**config.mk**
```make
export PLATFORM = ihp-sg13g2
export DESIGN_NAME = inst_cache_flat
export DESIGN_NICKNAME = d
export VERILOG_FILES = /design/src/rtl/otter_cache_pkg.sv /design/src/rtl/inst_cache_if.sv /design/src/rtl/icache_array.sv /design/src/rtl/inst_cache.sv /design/src/flat_wrapper.sv
export SDC_FILE = /design/constraint.sdc
export NUM_CORES = 2
export LEC_CHECK = 0
export BUFFER_PORTS_ARGS = -buffer_cell sg13g2_buf_4
export CAP_MARGIN = 20
export CORE_MARGIN = 30
export CORE_UTILIZATION = 30
export CTS_CLUSTER_SIZE = 8
export DETAILED_ROUTE_END_ITERATION = 8
export MAX_ROUTING_LAYER = Metal4
export PLACE_DENSITY = 0.5
export SYNTH_ARGS = -nofsm -noshare
export SYNTH_HDL_FRONTEND = slang
export SYNTH_HIERARCHICAL = 1
export SYNTH_SLANG_ARGS = --single-unit
```
**constraint.sdc**
```tcl
create_clock -name CLK -period 3.1 [get_ports CLK]
set_clock_uncertainty 0.15 [all_clocks]
set_input_delay 0.155 -clock CLK [delete_from_list [all_inputs] [get_ports CLK]]
set_output_delay 0.155 -clock CLK [all_outputs]
set_load 0.02 [all_outputs]
```
**src/rtl/otter_cache_pkg.sv**
```systemverilog
// Shared parameters, FSM state type and address-field helpers for the
// instruction cache.
package otter_cache_pkg;

  localparam int LINES = 16;
  localparam int WORDS = 4;
  localparam int TAG_W = 24;
  localparam int IDX_W = 4;
  localparam int OFF_W = 2;

  typedef enum logic [1:0] {
    IDLE   = 2'd0,
    FILL   = 2'd1,
    COMMIT = 2'd2
  } state_t;

  function automatic logic [TAG_W-1:0] addr_tag(input logic [31:0] a);
    return a[31:32-TAG_W];
  endfunction

  function automatic logic [IDX_W-1:0] addr_idx(input logic [31:0] a);
    return a[IDX_W+OFF_W+1:OFF_W+2];
  endfunction

  function automatic logic [OFF_W-1:0] addr_word(input logic [31:0] a);
    return a[OFF_W+1:2];
  endfunction

endpackage

```
**src/rtl/inst_cache_if.sv**
```systemverilog
// Fetch-side and backing-memory signals of the instruction cache.
// slave = the cache itself, master = the core/memory environment.
interface inst_cache_if;
  logic [31:0] pc_addr;
  logic        pc_valid;
  logic        flush;
  logic [31:0] instr;
  logic        stall;
  logic        mem_rd;
  logic [31:0] mem_addr;
  logic        mem_ack;
  logic [31:0] mem_rdata;
  logic [15:0] miss_cnt;

  modport slave (
    input  pc_addr, pc_valid, flush, mem_ack, mem_rdata,
    output instr, stall, mem_rd, mem_addr, miss_cnt
  );

  modport master (
    output pc_addr, pc_valid, flush, mem_ack, mem_rdata,
    input  instr, stall, mem_rd, mem_addr, miss_cnt
  );
endinterface

```
**src/rtl/icache_array.sv**
```systemverilog
// Data, tag and valid storage: combinational read, synchronous write,
// synchronous valid clear (clear beats set).
module icache_array
  import otter_cache_pkg::*;
(
  input  logic             CLK,
  input  logic             RESET,
  input  logic [IDX_W-1:0] rd_idx,
  input  logic [OFF_W-1:0] rd_word,
  output logic [31:0]      rd_data,
  output logic [TAG_W-1:0] rd_tag,
  output logic             rd_valid,
  input  logic             wr_en,
  input  logic [IDX_W-1:0] wr_idx,
  input  logic [OFF_W-1:0] wr_word,
  input  logic [31:0]      wr_data,
  input  logic             commit_en,
  input  logic [TAG_W-1:0] commit_tag,
  input  logic             set_valid,
  input  logic             valid_clr
);

  logic [31:0]      data_q [LINES][WORDS];
  logic [TAG_W-1:0] tag_q  [LINES];
  logic [LINES-1:0] valid_q;

  always_ff @(posedge CLK) begin
    if (wr_en) data_q[wr_idx][wr_word] <= wr_data;
    if (commit_en) tag_q[wr_idx] <= commit_tag;
  end

  always_ff @(posedge CLK) begin
    if (RESET || valid_clr) valid_q <= '0;
    else if (commit_en && set_valid) valid_q[wr_idx] <= 1'b1;
  end

  assign rd_data  = data_q[rd_idx][rd_word];
  assign rd_tag   = tag_q[rd_idx];
  assign rd_valid = valid_q[rd_idx];

endmodule

```
**src/rtl/inst_cache.sv**
```systemverilog
// Direct-mapped 16x4-word read-only instruction cache with zero-latency hit
// and an in-order line refill FSM.
module inst_cache
  import otter_cache_pkg::*;
(
  input  logic          CLK,
  input  logic          RESET,
  inst_cache_if.slave   bus
);

  state_t              state;
  logic [31:OFF_W+2]   line_q;
  logic [OFF_W-1:0]    cnt;
  logic [OFF_W-1:0]    cnt_nxt;
  logic                discard;
  logic [15:0]         miss_q;
  logic                mem_rd_q;
  logic [31:0]         mem_addr_q;

  logic [31:0]         rd_data;
  logic [TAG_W-1:0]    rd_tag;
  logic                rd_valid;
  logic                hit;
  logic                fill_wr;
  logic                unused_pc_lsb;

  assign unused_pc_lsb = ^bus.pc_addr[1:0];
  assign cnt_nxt = cnt + 2'd1;

  icache_array u_array (
    .CLK        (CLK),
    .RESET      (RESET),
    .rd_idx     (addr_idx(bus.pc_addr)),
    .rd_word    (addr_word(bus.pc_addr)),
    .rd_data    (rd_data),
    .rd_tag     (rd_tag),
    .rd_valid   (rd_valid),
    .wr_en      (fill_wr),
    .wr_idx     (line_q[IDX_W+OFF_W+1:OFF_W+2]),
    .wr_word    (cnt),
    .wr_data    (bus.mem_rdata),
    .commit_en  (state == COMMIT),
    .commit_tag (line_q[31:32-TAG_W]),
    .set_valid  (!discard),
    .valid_clr  (bus.flush)
  );

  assign hit     = (state == IDLE) && rd_valid && (rd_tag == addr_tag(bus.pc_addr));
  assign fill_wr = (state == FILL) && bus.mem_ack;

  assign bus.instr    = rd_data;
  assign bus.stall    = (bus.pc_valid && !hit) || (state != IDLE);
  assign bus.mem_rd   = mem_rd_q;
  assign bus.mem_addr = mem_addr_q;
  assign bus.miss_cnt = miss_q;

  // mem_rd/mem_addr are registered so the bus request is stable for the
  // whole wait on each word; a flush mid-fill only suppresses validation.
  always_ff @(posedge CLK) begin
    if (RESET) begin
      state      <= IDLE;
      line_q     <= '0;
      cnt        <= '0;
      discard    <= 1'b0;
      miss_q     <= '0;
      mem_rd_q   <= 1'b0;
      mem_addr_q <= '0;
    end else begin
      case (state)
        IDLE: begin
          if (bus.pc_valid && !hit && !bus.flush) begin
            state      <= FILL;
            line_q     <= bus.pc_addr[31:OFF_W+2];
            cnt        <= '0;
            mem_rd_q   <= 1'b1;
            mem_addr_q <= {bus.pc_addr[31:OFF_W+2], {(OFF_W+2){1'b0}}};
            if (miss_q != 16'hFFFF) miss_q <= miss_q + 16'd1;
          end
        end
        FILL: begin
          if (bus.flush) discard <= 1'b1;
          if (bus.mem_ack) begin
            cnt <= cnt_nxt;
            if (cnt == OFF_W'(WORDS-1)) begin
              state    <= COMMIT;
              mem_rd_q <= 1'b0;
            end else begin
              mem_addr_q <= {line_q, cnt_nxt, 2'b00};
            end
          end
        end
        COMMIT: begin
          state   <= IDLE;
          discard <= 1'b0;
        end
        default: state <= IDLE;
      endcase
    end
  end

endmodule

```
**src/flat_wrapper.sv**
```systemverilog
// flat-port wrapper written by rule: the top's interface ports become plain ports
module inst_cache_flat import otter_cache_pkg::*;
  (CLK, RESET, bus_pc_addr, bus_pc_valid, bus_flush, bus_mem_ack, bus_mem_rdata, bus_instr, bus_stall, bus_mem_rd, bus_mem_addr, bus_miss_cnt);
  inst_cache_if bus_i ();
  input  logic CLK;
  input  logic RESET;
  input wire logic [$bits(bus_i.pc_addr)-1:0] bus_pc_addr;
  input wire logic [$bits(bus_i.pc_valid)-1:0] bus_pc_valid;
  input wire logic [$bits(bus_i.flush)-1:0] bus_flush;
  input wire logic [$bits(bus_i.mem_ack)-1:0] bus_mem_ack;
  input wire logic [$bits(bus_i.mem_rdata)-1:0] bus_mem_rdata;
  output wire logic [$bits(bus_i.instr)-1:0] bus_instr;
  output wire logic [$bits(bus_i.stall)-1:0] bus_stall;
  output wire logic [$bits(bus_i.mem_rd)-1:0] bus_mem_rd;
  output wire logic [$bits(bus_i.mem_addr)-1:0] bus_mem_addr;
  output wire logic [$bits(bus_i.miss_cnt)-1:0] bus_miss_cnt;
  assign bus_i.pc_addr = bus_pc_addr;
  assign bus_i.pc_valid = bus_pc_valid;
  assign bus_i.flush = bus_flush;
  assign bus_i.mem_ack = bus_mem_ack;
  assign bus_i.mem_rdata = bus_mem_rdata;
  assign bus_instr = bus_i.instr;
  assign bus_stall = bus_i.stall;
  assign bus_mem_rd = bus_i.mem_rd;
  assign bus_mem_addr = bus_i.mem_addr;
  assign bus_miss_cnt = bus_i.miss_cnt;
  inst_cache u_core (.CLK(CLK), .RESET(RESET), .bus(bus_i));
endmodule
```
# After elaboration in Yosys (flattened, before gate mapping)
# Memories as Yosys holds them, arrays and structs flattened.
# Cells that the tools add are included.
# totals
in_bits	69
ram_bits	2432
memories	2
out_inout_bits	82
word_cells	85
reg_bits	98
# mem_list
name	depth	width	rd	rd_ports_with_merged_regs	write_ports	line	text
u_core.u_array.data_q	16	128	1	0	1	icache_array.sv:23	logic [31:0] data_q [LINES][WORDS];
u_core.u_array.tag_q	16	24	1	0	1	icache_array.sv:24	logic [TAG_W-1:0] tag_q [LINES];
# classes
n_lt_le_gt_ge	6
muxes	30
n_bitwise	3
addsub	2
eq_ne	10
n_reduce_logical	24
# op_table
cell	count
two-way mux 32 bit	6
two-way mux 128 bit	1
binary-select mux 32 bit (select 2 bit)	1
demux 32 bit (select 2 bit)	1
case mux 32 bit (2 select lines)	1
== test 24 bit	1
adder 16 x 1 -> 16 bit, second input constant	1
inequality test 16 bit, second input constant	1
bitwise OR 16 bit	1
less-than comparator 4 x 5 -> 1 bit, second input constant	2
two-way mux 2 bit	5
inequality test 2 bit, second input constant	5
two-way mux 1 bit	9
AND reduction 3 bit	3
logical AND 1 bit	8
case mux 2 bit (2 select lines)	2
AND reduction 4 bit	2
>= comparator 3 bit, second input constant	2
NOT 2 -> 3 bit	2
nonzero test 2 bit	3
binary-select mux 1 bit (select 4 bit)	1
demux 1 bit (select 4 bit)	1
== test 2 bit, second input constant	2
>= comparator 4 x 1 -> 1 bit, second input constant	1
8 further kinds	13

# Logic depth before layout (Yosys ltp)
# depth
word_depth	9
mapped_depth	18
depth_no_buf	10

# Cells and area by module
# The synthesis kept the hierarchy.
# modules_own_cells
module	n_inst	cells_each	seq_area_each_um2	area_each_um2
icache_array	1	6915	119924.6	209575.9
inst_cache	1	469	3919.1	7997.8

# Least setup slack after synthesis
# OpenSTA, ideal clock, no wires.
# synth_timing
path_kind	input port to flip-flop
startpoint	input port bus_pc_addr[4]
endpoint	register u_core.cnt[0]
path_slack_ns	0.870
path_stages	15
setup_ns	0.119
required_time_ns	2.831
arrival_ns	1.961
n_path_buf	7
path_cell_list	buf_8 buf_8 buf_8 buf_4 buf_8 mux4_1 mux4_1 xnor2_1 nand4_1 nor4_2 a221oi_1 buf_4 buf_16 and2_1 a21o_1
# synth_via
elab_cells_between_ends	11
cone_classes	eq/ne (2); mux (2); reduce/logical (6); memory (1)
# synth_rtl
item	line	text
start, declared	flat_wrapper.sv:7	input wire logic [$bits(bus_i.pc_addr)-1:0] bus_pc_addr;
memory read (16 x 24 bit)	--	
via u_core.rd_tag[10]	inst_cache.sv:21	logic [TAG_W-1:0] rd_tag;
== test 24 bit	inst_cache.sv:48	assign hit = (state == IDLE) && rd_valid && (rd_tag == addr_tag(bus.pc_addr));
logical AND 1 bit	inst_cache.sv:48	
logical NOT 1 bit	inst_cache.sv:71	if (bus.pc_valid && !hit && !bus.flush) begin
logical AND 1 bit (2 in a row)	inst_cache.sv:71	
inequality test 2 bit (no source line)	--	
AND reduction 3 bit (no source line)	--	
end signal, assigned	inst_cache.sv:83	cnt <= cnt_nxt;
end, declared	inst_cache.sv:13	logic [OFF_W-1:0] cnt;
# The timed path passes the listed nets, and every way through them passes these cells. The select of a mux whose other input is x is not followed.
# A chain may end at the register's enable or synchronous reset.

# Final worst setup path
# layout_timing
startpoint	input port bus_pc_addr[7]
endpoint	register u_core/line_q[10] (netlist bit)
# layout_via
elab_cells_between_ends	10
cone_classes	eq/ne (1); mux (2); reduce/logical (6); memory (1)
# layout_rtl
item	line	text
memory read (16 x 24 bit)	--	
via u_core.rd_tag[5]	inst_cache.sv:21	
== test 24 bit	inst_cache.sv:48	
logical AND 1 bit	inst_cache.sv:48	
logical NOT 1 bit	inst_cache.sv:71	
logical AND 1 bit (2 in a row)	inst_cache.sv:71	
AND reduction 2 bit (no source line)	--	
end signal, assigned	inst_cache.sv:73	line_q <= bus.pc_addr[31:OFF_W+2];
end, declared	inst_cache.sv:12	logic [31:OFF_W+2] line_q;
# The timed path passes the listed nets, and every way through them passes these cells. The select of a mux whose other input is x is not followed.

==> summary.md <==
| Metric | Value |
|---|---|
| Status | `finished with violations` |
| Failing checks | `fanout limit` |
| Final setup vio count | `0` |
| Die ar. | `831000 um2` |
| Drt first pass iters | `5` |
| Measured slew at the worst slew-check pin | `1050 ps` |
| Main synth FF type | `dfrbpq_1` |
| RSZ-0062 raised after global routing | `no` |
| CP endpoint | `u_core/line_q[10]$_SDFFE_PP0P_` |
| Worst Path Buf+Inv | `10` |
| Maximum vdd ir drop | `12000 uV` |
| Max-cap violations | `0` |
| Rows | `225` |
| Unique cell type count in the Yosys netlist | `38` |
| Number of warnings issued by yosys | `5` |
| Area grow syn2layout | `17.8%` |
| Tapcell Cnt | `0` |
| Global placement routability congestion | `0.579` |
| Flop2flop setup slack | `200 ps` |
| Slew headroom | `58.0%` |
| Reg-to-Reg Start | `u_core/u_array/tag_q[7][7]$_DFFE_PP_` |
| Clk sinks | `2528` |
| Crit path largest cell delay | `450 ps` |
| RR Endpoint | `u_core/line_q[10]$_SDFFE_PP0P_` |
| Initial antenna violation count | `15` |
| Initial Util | `30.1%` |
| Core area | `724000 um2` |
| Startpoint types | `input port` |
| Hold_ws | `137 ps` |
| Drt total wl | `517000 um` |
| Wire length per cell | `47.0 um` |
| Final Cycle Share | `96.6%` |
| Achievable Freq | `334 MHz` |
| Critical path type | `in2reg` |
| Seq/Total Area, Yosys | `56.9%` |
| Crit path DAT | `3230 ps` |
| Synth Cell Area | `218000 um2` |
| Worst skew pair latency | `500 ps` |
| Vias in the first global route | `76400` |
| Io pins | `151` |
| Reg clk slew, reported paths | `20 ps` |
| Pwr dens | `300 nW/um2` |
| Total Routing Usage GR | `10.7%` |
| Top post-synthesis cells by area | `dfrbpq_1, mux2_1, mux4_1` |
| CTS tree | `built` |
| CP Cell Sequence | `buf_4 -> buf_2 -> dlygate4sd3_1 -> buf_1 -> buf_2 -> o21ai_1 -> xnor2_1 -> nand3_1 -> nor3_2 -> buf_8 -> a21oi_2 -> buf_8 -> buf_4 -> nand2_1 -> dlygate4sd3_1 -> a21oi_1 -> dlygate4sd3_1` |
| Via count | `67300` |
| Die height | `912 um` |
| Syn avg cell area | `29.5 um2` |
| Post-synth top area cell | `dfrbpq_1` |
| Seq cells post-synth | `2528` |
| Syn Inst Count | `7384` |
| Critical path's most frequent cell | `dlygate4sd3_1` |
| Min-delay worst type | `reg2reg` |
| Slew Limit Fails | `0` |
| Layout fillers | `43400` |
| Global-route wire length before repair | `721000 um` |
| Max-fanout violation count | `4` |
| Nature of the critical path endpoint | `register` |
| Largest net degree at the start of global routing | `17` |
| Remaining Overflow, GRT | `0` |
| Commonest cells after routing, fill and taps aside | `dfrbpq_1, tiehi, mux2_1` |
| Critical path data required time | `3330 ps` |
| DRC errors left | `0` |
| CP top delay family | `buffers and inverters` |
| Initial DRC Count | `2484` |
| Setup TNS Final | `0 ps` |
| CTS H-tree depth | `6` |
| CTS Buf Count | `386` |
| Share of layout cells above drive strength 1 | `9.43%` |
| Layout Nets | `11100` |
| Tmin final | `2990 ps` |
| Die span in x | `912 um` |
| Port bufs | `146` |
| Placed Instances | `10400` |
| Detailed Place HPWL | `382000 um` |
| Leak Pwr | `31000 nW` |
| Final non-filler cell total | `11000` |
| Total Power | `77.0 mW` |
| Crit-path slowest cell | `dlygate4sd3_1` |
| Final Hold Vio Count | `0` |
| Post-synth top area share | `56.9%` |
| Crit path from | `bus_pc_addr[7]` |
| Stages on worst setup path | `17` |
| Final ANT Viol Nets | `0` |
| R2R cell count | `14` |
| Clock buffer depth | `4` |
| CP max FO | `8` |
| CTS root buf | `buf_16` |
| Routed vias/inst | `6.12` |
-- per-layer routing --
layer	up-vias	GRT usage [%]	wire length [um]
Metal5	-	-	0
Metal4	0	0.0180	2500
Metal1	34700	-	-
Metal2	32300	17.8	268000
Metal3	310	13.6	246000
-- repair_timing --
item,4_1_cts,5_1_grt
setup endpoints to repair,0,41
hold buffers,166,0
endpoints found under the hold margin,1500,0
setup buffers,0,15
resized for setup,0,6
-- power breakdown --
group	total [mW]	switching [mW]	internal, mW
Combinational	3.41	1.64	1.77
Clock	28.5	10.2	18.3
Sequential	45.1	0.204	44.9
-- synth_stat cells, types with 17 or more instances --
cell type	number
dfrbpq_1	2528
mux2_1	2506
mux4_1	730
buf_8	339
buf_1	326
buf_4	174
nand2_1	152
a21oi_1	107
nor2_1	79
nand2b_1	64
o21ai_1	50
a22oi_1	49
nor2_2	45
buf_2	41
xnor2_1	25
nand3_1	19
nand2_2	17
-- through the flow --
step / instance area (um2) / util [%] / setup slack (ps)
after global placement: 236000 / 32.6 / -477
after detailed placement: 236000 / 32.6 / -446
after CTS: 256000 / 35.4 / 6.18
after global routing: 256000 / 35.4 / 8.38
final: 256000 / 35.4 / 105
after floorplan: 236000 / - / 870
-- final cells by class --
| cell class | count | area (um2) | share of cell area [%] |
|---|---|---|---|
| Antenna cell | 2 | 10.9 | 0.00425 |
| Clock buffer | 391 | 17700 | 6.90 |
| Clock inverter | 1 | 7.26 | 0.00283 |
| Inverter | 14 | 81.6 | 0.0318 |
| Multi-Input combinational cell | 3949 | 79900 | 31.2 |
| Sequential cell | 2528 | 124000 | 48.3 |
| Tie cell | 2530 | 18400 | 7.16 |
| Timing Repair Buffer | 1583 | 16500 | 6.42 |
-- worst min path at each step --
stage	start	to	slack, ps	depth (start not counted)
after global routing	bus_mem_rdata[26]	u_core/u_array/data_q[6][58]$_DFFE_PP_	9	3
after CTS	bus_mem_rdata[1]	u_core/u_array/data_q[5][33]$_DFFE_PP_	1	4
final	u_core/u_array/valid_q[1]$_SDFFE_PP0P_	u_core/u_array/valid_q[1]$_SDFFE_PP0P_	140	2
after detailed placement	u_core/u_array/valid_q[13]$_SDFFE_PP0P_	u_core/u_array/valid_q[13]$_SDFFE_PP0P_	130	2
after floorplan	bus_pc_addr[10]	u_core/line_q[10]$_SDFFE_PP0P_	110	2
after global placement	u_core/u_array/valid_q[4]$_SDFFE_PP0P_	u_core/u_array/valid_q[4]$_SDFFE_PP0P_	130	2
-- kinds of logic after synthesis --
logic type / Yosys count / synth area share (%)
mux: 3236 / 33.7
flops: 2528 / 56.9
buf+inv: 904 / 6.34
simple gates: 461 / 1.85
compound gates: 227 / 1.03
xor+xnor: 25 / 0.167
other cells: 3 / 0.0100
-- flip-flops by register name, summed over array words and instances (netlist names) --
| name | flops |
|---|---|
| u_core/cnt | 2 |
| u_core/u_array/tag_q | 384 |
| u_core/u_array/data_q | 2048 |
| u_core/bus.miss_cnt | 16 |
| u_core/bus.mem_rd | 1 |
| u_core/line_q | 28 |
| u_core/state | 2 |
| u_core/bus.mem_addr | 30 |
| u_core/discard | 1 |
| u_core/u_array/valid_q | 16 |
-- worst register-to-register path: cells and delay by family, from the launching register on --
| family | cells | stage delay [ps] |
|---|---|---|
| buffers and inverters | 6 | 1230 |
| muxes | 2 | 420 |
| xor gates and xnor gates | 1 | 220 |
| DFF | 1 | 190 |
| AOI/OAI and AO/OA | 2 | 170 |
| and+or+nand+nor | 3 | 400 |
(Power assumes the default switching activity.)
